--- config.mk ---
export PLATFORM = ihp-sg13g2
export DESIGN_NAME = ysyx_22041405_mdu
export DESIGN_NICKNAME = d
export VERILOG_FILES = /design/src/rtl/ysyx_22041405_mdu.sv
export SDC_FILE = /design/constraint.sdc
export NUM_CORES = 1
export LEC_CHECK = 0
export BUFFER_PORTS_ARGS = -buffer_cell sg13g2_buf_2
export CORE_UTILIZATION = 31
export CTS_CLUSTER_SIZE = 6
export DETAILED_ROUTE_END_ITERATION = 16
export GPL_TIMING_DRIVEN = 0
export HOLD_SLACK_MARGIN = 0.03
export PLACE_DENSITY = 0.44
export SLEW_MARGIN = 15
export SYNTH_ARGS = -nofsm -noshare
export SYNTH_HDL_FRONTEND = slang
export SYNTH_SLANG_ARGS = --single-unit
--- constraint.sdc ---
create_clock -name clk -period 2.85 [get_ports clk]
set_input_delay 0.285 -clock clk [delete_from_list [all_inputs] [get_ports clk]]
set_output_delay 0.285 -clock clk [all_outputs]
set_load 0.05 [all_outputs]
--- src/rtl/ysyx_22041405_mdu.sv ---
// Iterative multiply/divide unit for the RV M-extension: radix-2 shift-add
// multiplier and restoring divider behind valid/ready handshakes.
module ysyx_22041405_mdu #(
  parameter int WIDTH = 32,
  parameter int CNT_W = $clog2(WIDTH) + 1
) (
  input  logic             clk,
  input  logic             rst_n,
  input  logic             flush,
  input  logic             in_valid,
  output logic             in_ready,
  input  logic [2:0]       mdu_op,
  input  logic [WIDTH-1:0] src1,
  input  logic [WIDTH-1:0] src2,
  output logic             out_valid,
  input  logic             out_ready,
  output logic [WIDTH-1:0] result,
  output logic             busy
);

  typedef enum logic [1:0] {S_IDLE, S_CALC, S_FIX, S_DONE} state_e;

  localparam logic [WIDTH-1:0] MIN_NEG = {1'b1, {(WIDTH-1){1'b0}}};

  state_e             state_q, state_d;
  logic [2:0]         op_q, op_d;
  logic               neg_q, neg_d;
  logic [WIDTH-1:0]   b_q, b_d;     // multiplicand or divisor magnitude
  logic [WIDTH-1:0]   hi_q, hi_d;   // product high half / partial remainder
  logic [WIDTH-1:0]   lo_q, lo_d;   // multiplier bits / quotient bits
  logic [CNT_W-1:0]   cnt_q, cnt_d;
  logic [WIDTH-1:0]   result_q, result_d;

  logic               signed_a, signed_b, s1, s2;
  logic [WIDTH-1:0]   abs1, abs2;
  logic [WIDTH:0]     mul_sum, div_shift, div_diff;
  logic [2*WIDTH-1:0] prod;
  logic [WIDTH-1:0]   quo, rem;

  // NOTE: every variable gets a default at the top of the block so no path leaves it unassigned (no latches).
  always_comb begin
    state_d  = state_q;
    op_d     = op_q;
    neg_d    = neg_q;
    b_d      = b_q;
    hi_d     = hi_q;
    lo_d     = lo_q;
    cnt_d    = cnt_q;
    result_d = result_q;

    s1       = src1[WIDTH-1];
    s2       = src2[WIDTH-1];
    // MULH, MULHSU, DIV, REM treat src1 as signed; MULH, DIV, REM also src2.
    signed_a = (mdu_op == 3'b001) || (mdu_op == 3'b010) || (mdu_op == 3'b100) || (mdu_op == 3'b110);
    signed_b = (mdu_op == 3'b001) || (mdu_op == 3'b100) || (mdu_op == 3'b110);
    abs1     = (signed_a && s1) ? -src1 : src1;
    abs2     = (signed_b && s2) ? -src2 : src2;

    mul_sum   = {1'b0, hi_q} + (lo_q[0] ? {1'b0, b_q} : '0);
    div_shift = {hi_q, lo_q[WIDTH-1]};
    div_diff  = div_shift - {1'b0, b_q};
    prod      = neg_q ? -{hi_q, lo_q} : {hi_q, lo_q};
    quo       = neg_q ? -lo_q : lo_q;
    rem       = neg_q ? -hi_q : hi_q;

    if (flush) begin
      state_d = S_IDLE;
    end else begin
      unique case (state_q)
        S_IDLE: begin
          if (in_valid) begin
            op_d = mdu_op;
            if (mdu_op[2] && src2 == '0) begin
              result_d = mdu_op[1] ? src1 : '1;
              state_d  = S_DONE;
            end else if (mdu_op[2] && !mdu_op[0] && src1 == MIN_NEG && src2 == '1) begin
              result_d = mdu_op[1] ? '0 : src1;
              state_d  = S_DONE;
            end else begin
              unique case (mdu_op)
                3'b001, 3'b100: neg_d = s1 ^ s2;
                3'b010, 3'b110: neg_d = s1;
                default:        neg_d = 1'b0;
              endcase
              hi_d    = '0;
              lo_d    = mdu_op[2] ? abs1 : abs2;
              b_d     = mdu_op[2] ? abs2 : abs1;
              cnt_d   = CNT_W'(WIDTH - 1);
              state_d = S_CALC;
            end
          end
        end
        S_CALC: begin
          if (!op_q[2]) begin
            {hi_d, lo_d} = {mul_sum, lo_q[WIDTH-1:1]};
          end else if (!div_diff[WIDTH]) begin
            hi_d = div_diff[WIDTH-1:0];
            lo_d = {lo_q[WIDTH-2:0], 1'b1};
          end else begin
            hi_d = div_shift[WIDTH-1:0];
            lo_d = {lo_q[WIDTH-2:0], 1'b0};
          end
          cnt_d = cnt_q - 1'b1;
          if (cnt_q == '0) state_d = S_FIX;
        end
        S_FIX: begin
          unique case (op_q)
            3'b000:                 result_d = prod[WIDTH-1:0];
            3'b001, 3'b010, 3'b011: result_d = prod[2*WIDTH-1:WIDTH];
            3'b100, 3'b101:         result_d = quo;
            default:                result_d = rem;
          endcase
          state_d = S_DONE;
        end
        S_DONE: begin
          if (out_ready) state_d = S_IDLE;
        end
        default: state_d = S_IDLE;
      endcase
    end
  end

  // NOTE: state registers use non-blocking assignments; every one is cleared by the async reset.
  always_ff @(posedge clk or negedge rst_n) begin
    if (!rst_n) begin
      state_q  <= S_IDLE;
      op_q     <= '0;
      neg_q    <= 1'b0;
      b_q      <= '0;
      hi_q     <= '0;
      lo_q     <= '0;
      cnt_q    <= '0;
      result_q <= '0;
    end else begin
      state_q  <= state_d;
      op_q     <= op_d;
      neg_q    <= neg_d;
      b_q      <= b_d;
      hi_q     <= hi_d;
      lo_q     <= lo_d;
      cnt_q    <= cnt_d;
      result_q <= result_d;
    end
  end

  assign in_ready  = (state_q == S_IDLE);
  assign out_valid = (state_q == S_DONE);
  assign busy      = (state_q != S_IDLE);
  assign result    = result_q;

endmodule

Yosys cells after proc, flatten, opt, wreduce, memory -nomap -nowiden
Index checks and enable logic that the tools add are counted.

Memory bits (writable): 0. Word-level logic and storage cells: 108. Flip-flop bits (word level): 140. Latch bits: 0. Bits in read-only memories: 0. Memories kept: 0.

Eq/ne operators: 21. Div/mod/pow operators: 0. $add $sub $neg: 8. Multiplexer cells: 39. Multipliers: 0. Shift-type cells: 0. Order comparisons: 0. Bitwise operators: 4. Reduce and logical (&&, ||, !) cells: 28.

Operators with widths (number): $mux 32 (21); $pmux 32 s2 (3); $neg 32->32 (4); $pmux 32 s3 (1); $eq 32x32->1 const B (2); $mux 64 (1); $neg 64->64 (1); $add 32x32->33 (1); $sub 33x32->33 (1); $logic_not 32->1 (1); $mux 6 (3); $eq 3x3->1 const B (4); $mux 2 (6); $pmux 6 s2 (1); $reduce_and 5->1 (2); $eq 3x2->1 const B (3); $pmux 2 s4 (1); $eq 3x1->1 const B (2); $logic_and 1x1->1 (6); $logic_not 6->1 (1); $ne 2x2->1 const B (3); $ne 3x3->1 const B (2); $reduce_and 3->1 (2); $reduce_bool 2->1 (3); 16 further kinds (25).

Depth between registers and ports, before layout
Gate-level depths: netlist of run 1.

Depth in word-level cells: 11. Gate-level depth with buffers: 17. Mapped depth without buffers: 12.

Worst setup path after synthesis of run 1
Ideal clock, no wire load.

Path kind: input to register. Start: input src2[1]. End: register result_q[10], in the netlist result[10]. Stages: 16. Setup time: 0.123 ns. Arrival time: 2.206 ns. Required time: 2.727 ns. Setup slack: 0.521 ns. Path through: buf_4 nor4_2 nand4_1 nor3_2 nand2_2 or3_1 buf_4 or4_1 buf_4 nor4_2 a21oi_2 o21ai_1 and2_1 buf_8 buf_16 mux2_1.

Longest elaborated chain between the ends: 5.

Ends and longest elaborated chain: from (decl) (RTL line 14) `input logic [WIDTH-1:0] src2,`; $logic_not 32->1 (RTL line 73) `if (mdu_op[2] && src2 == '0) begin`; $logic_and 1x1->1 (RTL line 73); $mux 32 (RTL line 73); $mux 32 (RTL line 71) `if (in_valid) begin`; $pmux 32 s2 (RTL line 69) `unique case (state_q)`; to (signal assigned) (RTL line 142) `result_q <= result_d;`; to (decl) (RTL line 32) `logic [WIDTH-1:0] result_q, result_d;`.

Parallel ways exist; a longest one is shown, timed or not. The select of a mux whose other input is x is not followed. A chain may end at the register's enable or synchronous reset.

Worst setup path in the final report of run 1
Start: input src1[1]. End: register result_q[30], in the netlist result[30].

Longest elaborated chain between the ends: 5.

Ends and longest elaborated chain: from (decl) (RTL line 13) `input logic [WIDTH-1:0] src1,`; $eq 32x32->1 (RTL line 76) `end else if (mdu_op[2] && !mdu_op[0] && src1 == MIN_NEG && src2 == '1) begin`; $logic_and 1x1->1 (2 in series) (RTL line 76); $ne 3x1->1 (no line); $reduce_and 4->1 (no line).

No other way between the ends.

==> impl_metrics.tcl, run 1 <==
set metrics [dict create \
    antenna_found_initial 0 \
    drv_slew 0 \
    skew_ns 0.0155 \
    period_needed_ns 2.75 \
    wirelength_um 116000 \
    synth_seq_area_share 0.232 \
    hold_path.class "in -> reg" \
    cp.arrival_ns 2.94 \
    synth_top_area_cell "dfrbpq_1" \
    tightestPinTransition_ns 0.505 \
    ioPinCount 107 \
    cts_root_buf "buf_16" \
    fp-row-count 81 \
    critPathKind "in -> reg" \
    vias_per_cell 7.04 \
    netlist.area_leader.share 0.232 \
    grt_overflow_total 0 \
    synth_area_per_cell_um2 11.9 \
    core_area_mm2 0.0945 \
    ys_ff_latch 140 \
    min_period_over_period 0.964 \
    clk_latency_ns 0.31 \
    setup_violations 0 \
    synth_warnings 1 \
    fmax_mhz 364 \
    htree_levels 5 \
    max-vdd-ir-drop_mv 9.12 \
    p_per_area_mw_per_mm2 443 \
    synth_nets 2571 \
    r2r_cells 16 \
    first_pass_iters 5 \
    dr_total_vias 19900 \
    syn_to_final_growth_pct 15.9 \
    whs_ns 0.212 \
    numPortBuffers 60 \
    hold_depth 2 \
    diodes 0 \
    cts_tree "done" \
    dp_cells 2750 \
    cts.clk_slew.worst_paths_ns 0.02 \
    stdcell_count 2830 \
    n_tap_cell 0 \
    dieArea_mm2 0.118 \
    final-hold-violation-count 0 \
    netlist_area_mm2 0.0296 \
    clock_sinks 140 \
    chipHeight_um 344 \
    cts_hold_buffers 0 \
    synth_most_common_cell "buf_1" \
    end_kind "flip-flop" \
    ant_nets 0 \
    synth_cell_types 34 \
    required_ns 3.04 \
    drv_cap 0 \
    cts_buffers 49 \
    finalSetupTns_ns 0 \
    netlist_top_cells_area "dfrbpq_1 (23%), o21ai_1 (8.4%), a21oi_1 (7.4%), xnor2_1 (7.4%), buf_1 (7.2%)" \
    synthCells 2499 \
    grt_pass1_vias 19100 \
    leakage_uw 3.90 \
    grt_max_degree 17 \
    final_layout_size_suffix_gt1_frac 0.0905 \
    worstPathMaxFanout 8 \
    post-route-util 0.363 \
    drt_iter0_drc 1575 \
    netlist_top_cells_count "buf_1 (294), o21ai_1 (275), nor2_1 (257)" \
    dp_hpwl_um 96500 \
    violations "max-fanout violations" \
    wire_per_inst_um 40.9 \
    cts_buffer_depth 3 \
    outcome "finished with violations" \
    nNetsFinal 2892 \
    grt_pass1_wl_um 161000 \
    route.detailed.drc 0 \
    fillers 6371 \
    synth-main-ff-cell "dfrbpq_1" \
    track_usage 0.126 \
    die_w_um 344 \
    slew_headroom 0.799 \
    startpoint_type "primary input" \
    initial_utilization 0.313 \
    drv_fanout 1 \
    globalplace.congestion 0.538 \
]
-- layout make-up --
cell class / instances / area (um^2) / area share
multi-input cells: 1919 / 19500 / 0.568
inverters: 87 / 477 / 0.0139
clock buffers: 49 / 2220 / 0.0647
clock inverters: 12 / 65.3 / 0.00190
plain buffers: 352 / 2920 / 0.0850
flip-flops and latches: 140 / 6860 / 0.200
repair buffers: 271 / 2280 / 0.0663
-- repair_timing --
action,4_1_cts,5_1_grt
pin swaps,4,18
resized for setup,57,29
setup buffers,3,17
endpoints found under the setup margin,96,91
-- sequential cells by signal, summed over array words and instances, names as in the netlist --
| signal | cells |
|---|---|
| result | 32 |
| b_q | 32 |
| neg_q | 1 |
| cnt_q | 6 |
| lo_q | 32 |
| op_q | 3 |
| state_q | 2 |
| hi_q | 32 |
-- per-stage QoR --
stage                     setup slack, ns  power (uW)  instance area (um^2)
after CTS                         0.00130       15100                 34100
after global placement             -0.533       10900                 30200
after global routing             -0.00637       16100                 34300
after detailed placement            -2.31       11400                 31600
final                               0.102       15200                 34300
after floorplan                     0.521        8710                 29600
-- logic make-up after synthesis --
logic type / after synthesis / synth area share
flops: 140 / 0.232
mux: 62 / 0.0380
simple gates: 961 / 0.283
buf+inv: 440 / 0.112
compound gates: 686 / 0.232
xor+xnor: 210 / 0.103
-- per-layer routing --
metal / part of all wire / global-route usage / routed length, um
Metal5: 0.0015 / 0 / 172
Metal4: 0.095 / 0.0176 / 10900
Metal2: 0.46 / 0.293 / 52800
Metal3: 0.45 / 0.203 / 51700
-- cell usage in the layout (no fill, tap or decap), drive strengths merged --
cell,count
or4,11
a21o,44
buf,672
nand3b,12
o21ai,275
and4,4
or2,43
nor4,43
and3,17
a22oi,49
nand3,55
and2,62
mux2,62
dfrbpq,140
nor2,257
nand2,213
nor3,84
a21oi,254
a221oi,64
nor2b,41
inv,99
xnor2,151
xor2,59
nand4,32
nand2b,61
or3,26
-- where the power goes --
group          switching [uW]  internal [uW]
Sequential                132           3500
Combinational            5230           2820
Clock                    1020           2500
-- critical path, cell delays in order --
cell	delay, ns
buf_1	0.18
nor4_2	0.23
nand2_1	0.11
nor4_2	0.24
nand3b_1	0.13
buf_1	0.13
nor3_2	0.12
nand3b_1	0.15
nor3_2	0.21
a21oi_2	0.18
o21ai_1	0.19
and2_2	0.20
buf_8	0.13
buf_16	0.08
buf_1	0.17
mux2_1	0.20
-- final timing paths --
path / to / slack [ns] / from
max: result[30]$_DFFE_PN0P_ / 0.10 / src1[1]
min: state_q[0]$_DFFE_PN0P_ / 0.21 / flush
max reg2reg: result[2]$_DFFE_PN0P_ / 0.14 / lo_q[0]$_DFFE_PN0P_
min reg2reg: cnt_q[3]$_DFFE_PN0P_ / 0.29 / cnt_q[3]$_DFFE_PN0P_
max in group asynchronous: lo_q[12]$_DFFE_PN0P_ / 1.22 / rst_n
min in group asynchronous: result[8]$_DFFE_PN0P_ / 0.69 / rst_n
Power figures use the tool's default switching activity.
==> run 2: changes to the inputs <==
CELL_PAD_IN_SITES_DETAIL_PLACEMENT = 1   (was unset)
CELL_PAD_IN_SITES_GLOBAL_PLACEMENT = 2   (was unset)
PLACE_DENSITY = 0.66   (was 0.44)
==> impl_metrics.tcl, run 2 (synthesized netlist as in run 1, its figures left out) <==
set metrics [dict create \
    final_layout_size_suffix_gt1_frac 0.0914 \
    grt_overflow_total 0 \
    metal2_length_um 58200 \
    post-route-util 0.365 \
    startpoint_type "flip-flop" \
    htree_levels 5 \
    cp-startpoint "lo_q[9]$_DFFE_PN0P_" \
    drt_iter0_drc 1399 \
    leakage_uw 3.65 \
    cts_root_buf "buf_16" \
    antenna_found_initial 0 \
    core_area_mm2 0.0945 \
    fmax_mhz 367 \
    drv_fanout 1 \
    min_period_over_period 0.956 \
    globalplace.congestion 0.529 \
    dp_hpwl_um 101000 \
    cts_buffers 49 \
    ant_nets 0 \
    wirelength_um 121000 \
    numPortBuffers 60 \
    cts_hold_buffers 0 \
    cts_buffer_depth 3 \
    grt_pass1_wl_um 169000 \
    first_pass_iters 5 \
    dieArea_mm2 0.118 \
    dr_total_vias 19700 \
    syn_to_final_growth_pct 16.5 \
    hold_start "flush" \
    n_tap_cell 0 \
    drv_slew 0 \
    critPathKind "reg -> reg" \
    clock_sinks 140 \
    setup_violations 0 \
    final-hold-violation-count 0 \
    whs_ns 0.212 \
    route.detailed.drc 0 \
    vias_per_cell 6.94 \
    cts_tree "done" \
    period_needed_ns 2.72 \
    ioPinCount 107 \
    tightestPinTransition_ns 0.524 \
    layout_commonest_cell "buf_1" \
    fillers 7198 \
    violations "max-fanout violations" \
    dr_wl_metal3_um 53400 \
    p_per_area_mw_per_mm2 450 \
    nNetsFinal 2896 \
    drv_cap 0 \
    multi_input_comb_area_mm2 0.0196 \
    skew_ns 0.0180 \
    max-vdd-ir-drop_mv 25.4 \
    metal4_length_um 9260 \
    grt_max_degree 17 \
    layout_common_cells "buf_1 (458), o21ai_1 (275), nor2_1 (256)" \
    chipHeight_um 344 \
    r2r-start "lo_q[9]$_DFFE_PN0P_" \
    wire_per_inst_um 42.7 \
    fp-row-count 81 \
    outcome "finished with violations" \
    worstPathMaxFanout 8 \
    seq_area_mm2 0.00686 \
    hold_path.class "in -> reg" \
    cts.clk_slew.worst_paths_ns 0.02 \
    track_usage 0.132 \
    die_w_um 344 \
    slew_headroom 0.791 \
    clk_latency_ns 0.32 \
    end_kind "flip-flop" \
    diodes 0 \
    cp.arrival_ns 2.92 \
    required_ns 3.05 \
    initial_utilization 0.313 \
    grt_pass1_vias 19700 \
]
[run 2: final cells by class]
class | count | share of cell area
clock buffers | 49 | 0.0644
repair buffers | 279 | 0.0705
inverters | 87 | 0.0138
clock inverters | 12 | 0.00189
plain buffers | 348 | 0.0842
multi-input cells | 1919 | 0.567
flip-flops and latches | 140 | 0.199
[run 2: power by group]
part	internal (uW)	switching (uW)
Sequential	3500	148
Clock	2500	1000
Combinational	2950	5410
[run 2: path summary, 6_finish.rpt]
check                                         endpoint  slack [ns]  depth (start not counted)
max in group asynchronous          lo_q[8]$_DFFE_PN0P_        1.29                          6
min in group asynchronous         hi_q[30]$_DFFE_PN0P_        0.64                          3
worst min-delay path            state_q[1]$_DFFE_PN0P_        0.21                          2
worst max-delay path             result[6]$_DFFE_PN0P_        0.13                         14
worst max register to register   result[6]$_DFFE_PN0P_        0.13                         14
worst min register to register    cnt_q[3]$_DFFE_PN0P_        0.29                          1
[run 2: repair_timing]
item / in CTS / in global routing
gates cloned: 0 / 0
endpoints found under the setup margin: 64 / 87
setup buffers: 5 / 22
pin swaps: 7 / 20
resized for setup: 65 / 37
[run 2: through the flow]
step | total power [uW] | setup WS, ns | setup TNS (ns) | cell area, um^2 | std cells
floorplan | 8710 | 0.521 | 0 | 29600 | 2499
global placement | 11100 | -0.639 | -18.62 | 30200 | 2559
detailed placement | 11600 | -2.59 | -84.14 | 31600 | 2751
CTS | 15300 | 0.00203 | 0 | 34200 | 2817
global route | 16400 | -0.00359 | -0.00388 | 34500 | 2834
finish | 15500 | 0.127 | 0 | 34500 | 2834
[run 2: worst max-delay path, cell delays in order, from the launching register on]
cell and delay [ns]:
dfrbpq_1 0.16, buf_1 0.16, nor3_1 0.23, nand4_1 0.27
nor4_2 0.15, and3_1 0.18, nand2b_1 0.10, or3_1 0.09
buf_1 0.08, buf_1 0.13, buf_1 0.23, a21oi_1 0.13
o21ai_1 0.39, o21ai_1 0.16, mux2_1 0.15
[run 2: layer usage]
layer / up-vias / global-route usage / share of wire
Metal1: 9246 / - / -
Metal2: 9661 / 0.309 / 0.48
Metal3: 744 / 0.209 / 0.44
Metal4: 23 / 0.0205 / 0.077
Metal5: - / 0 / 0.00096
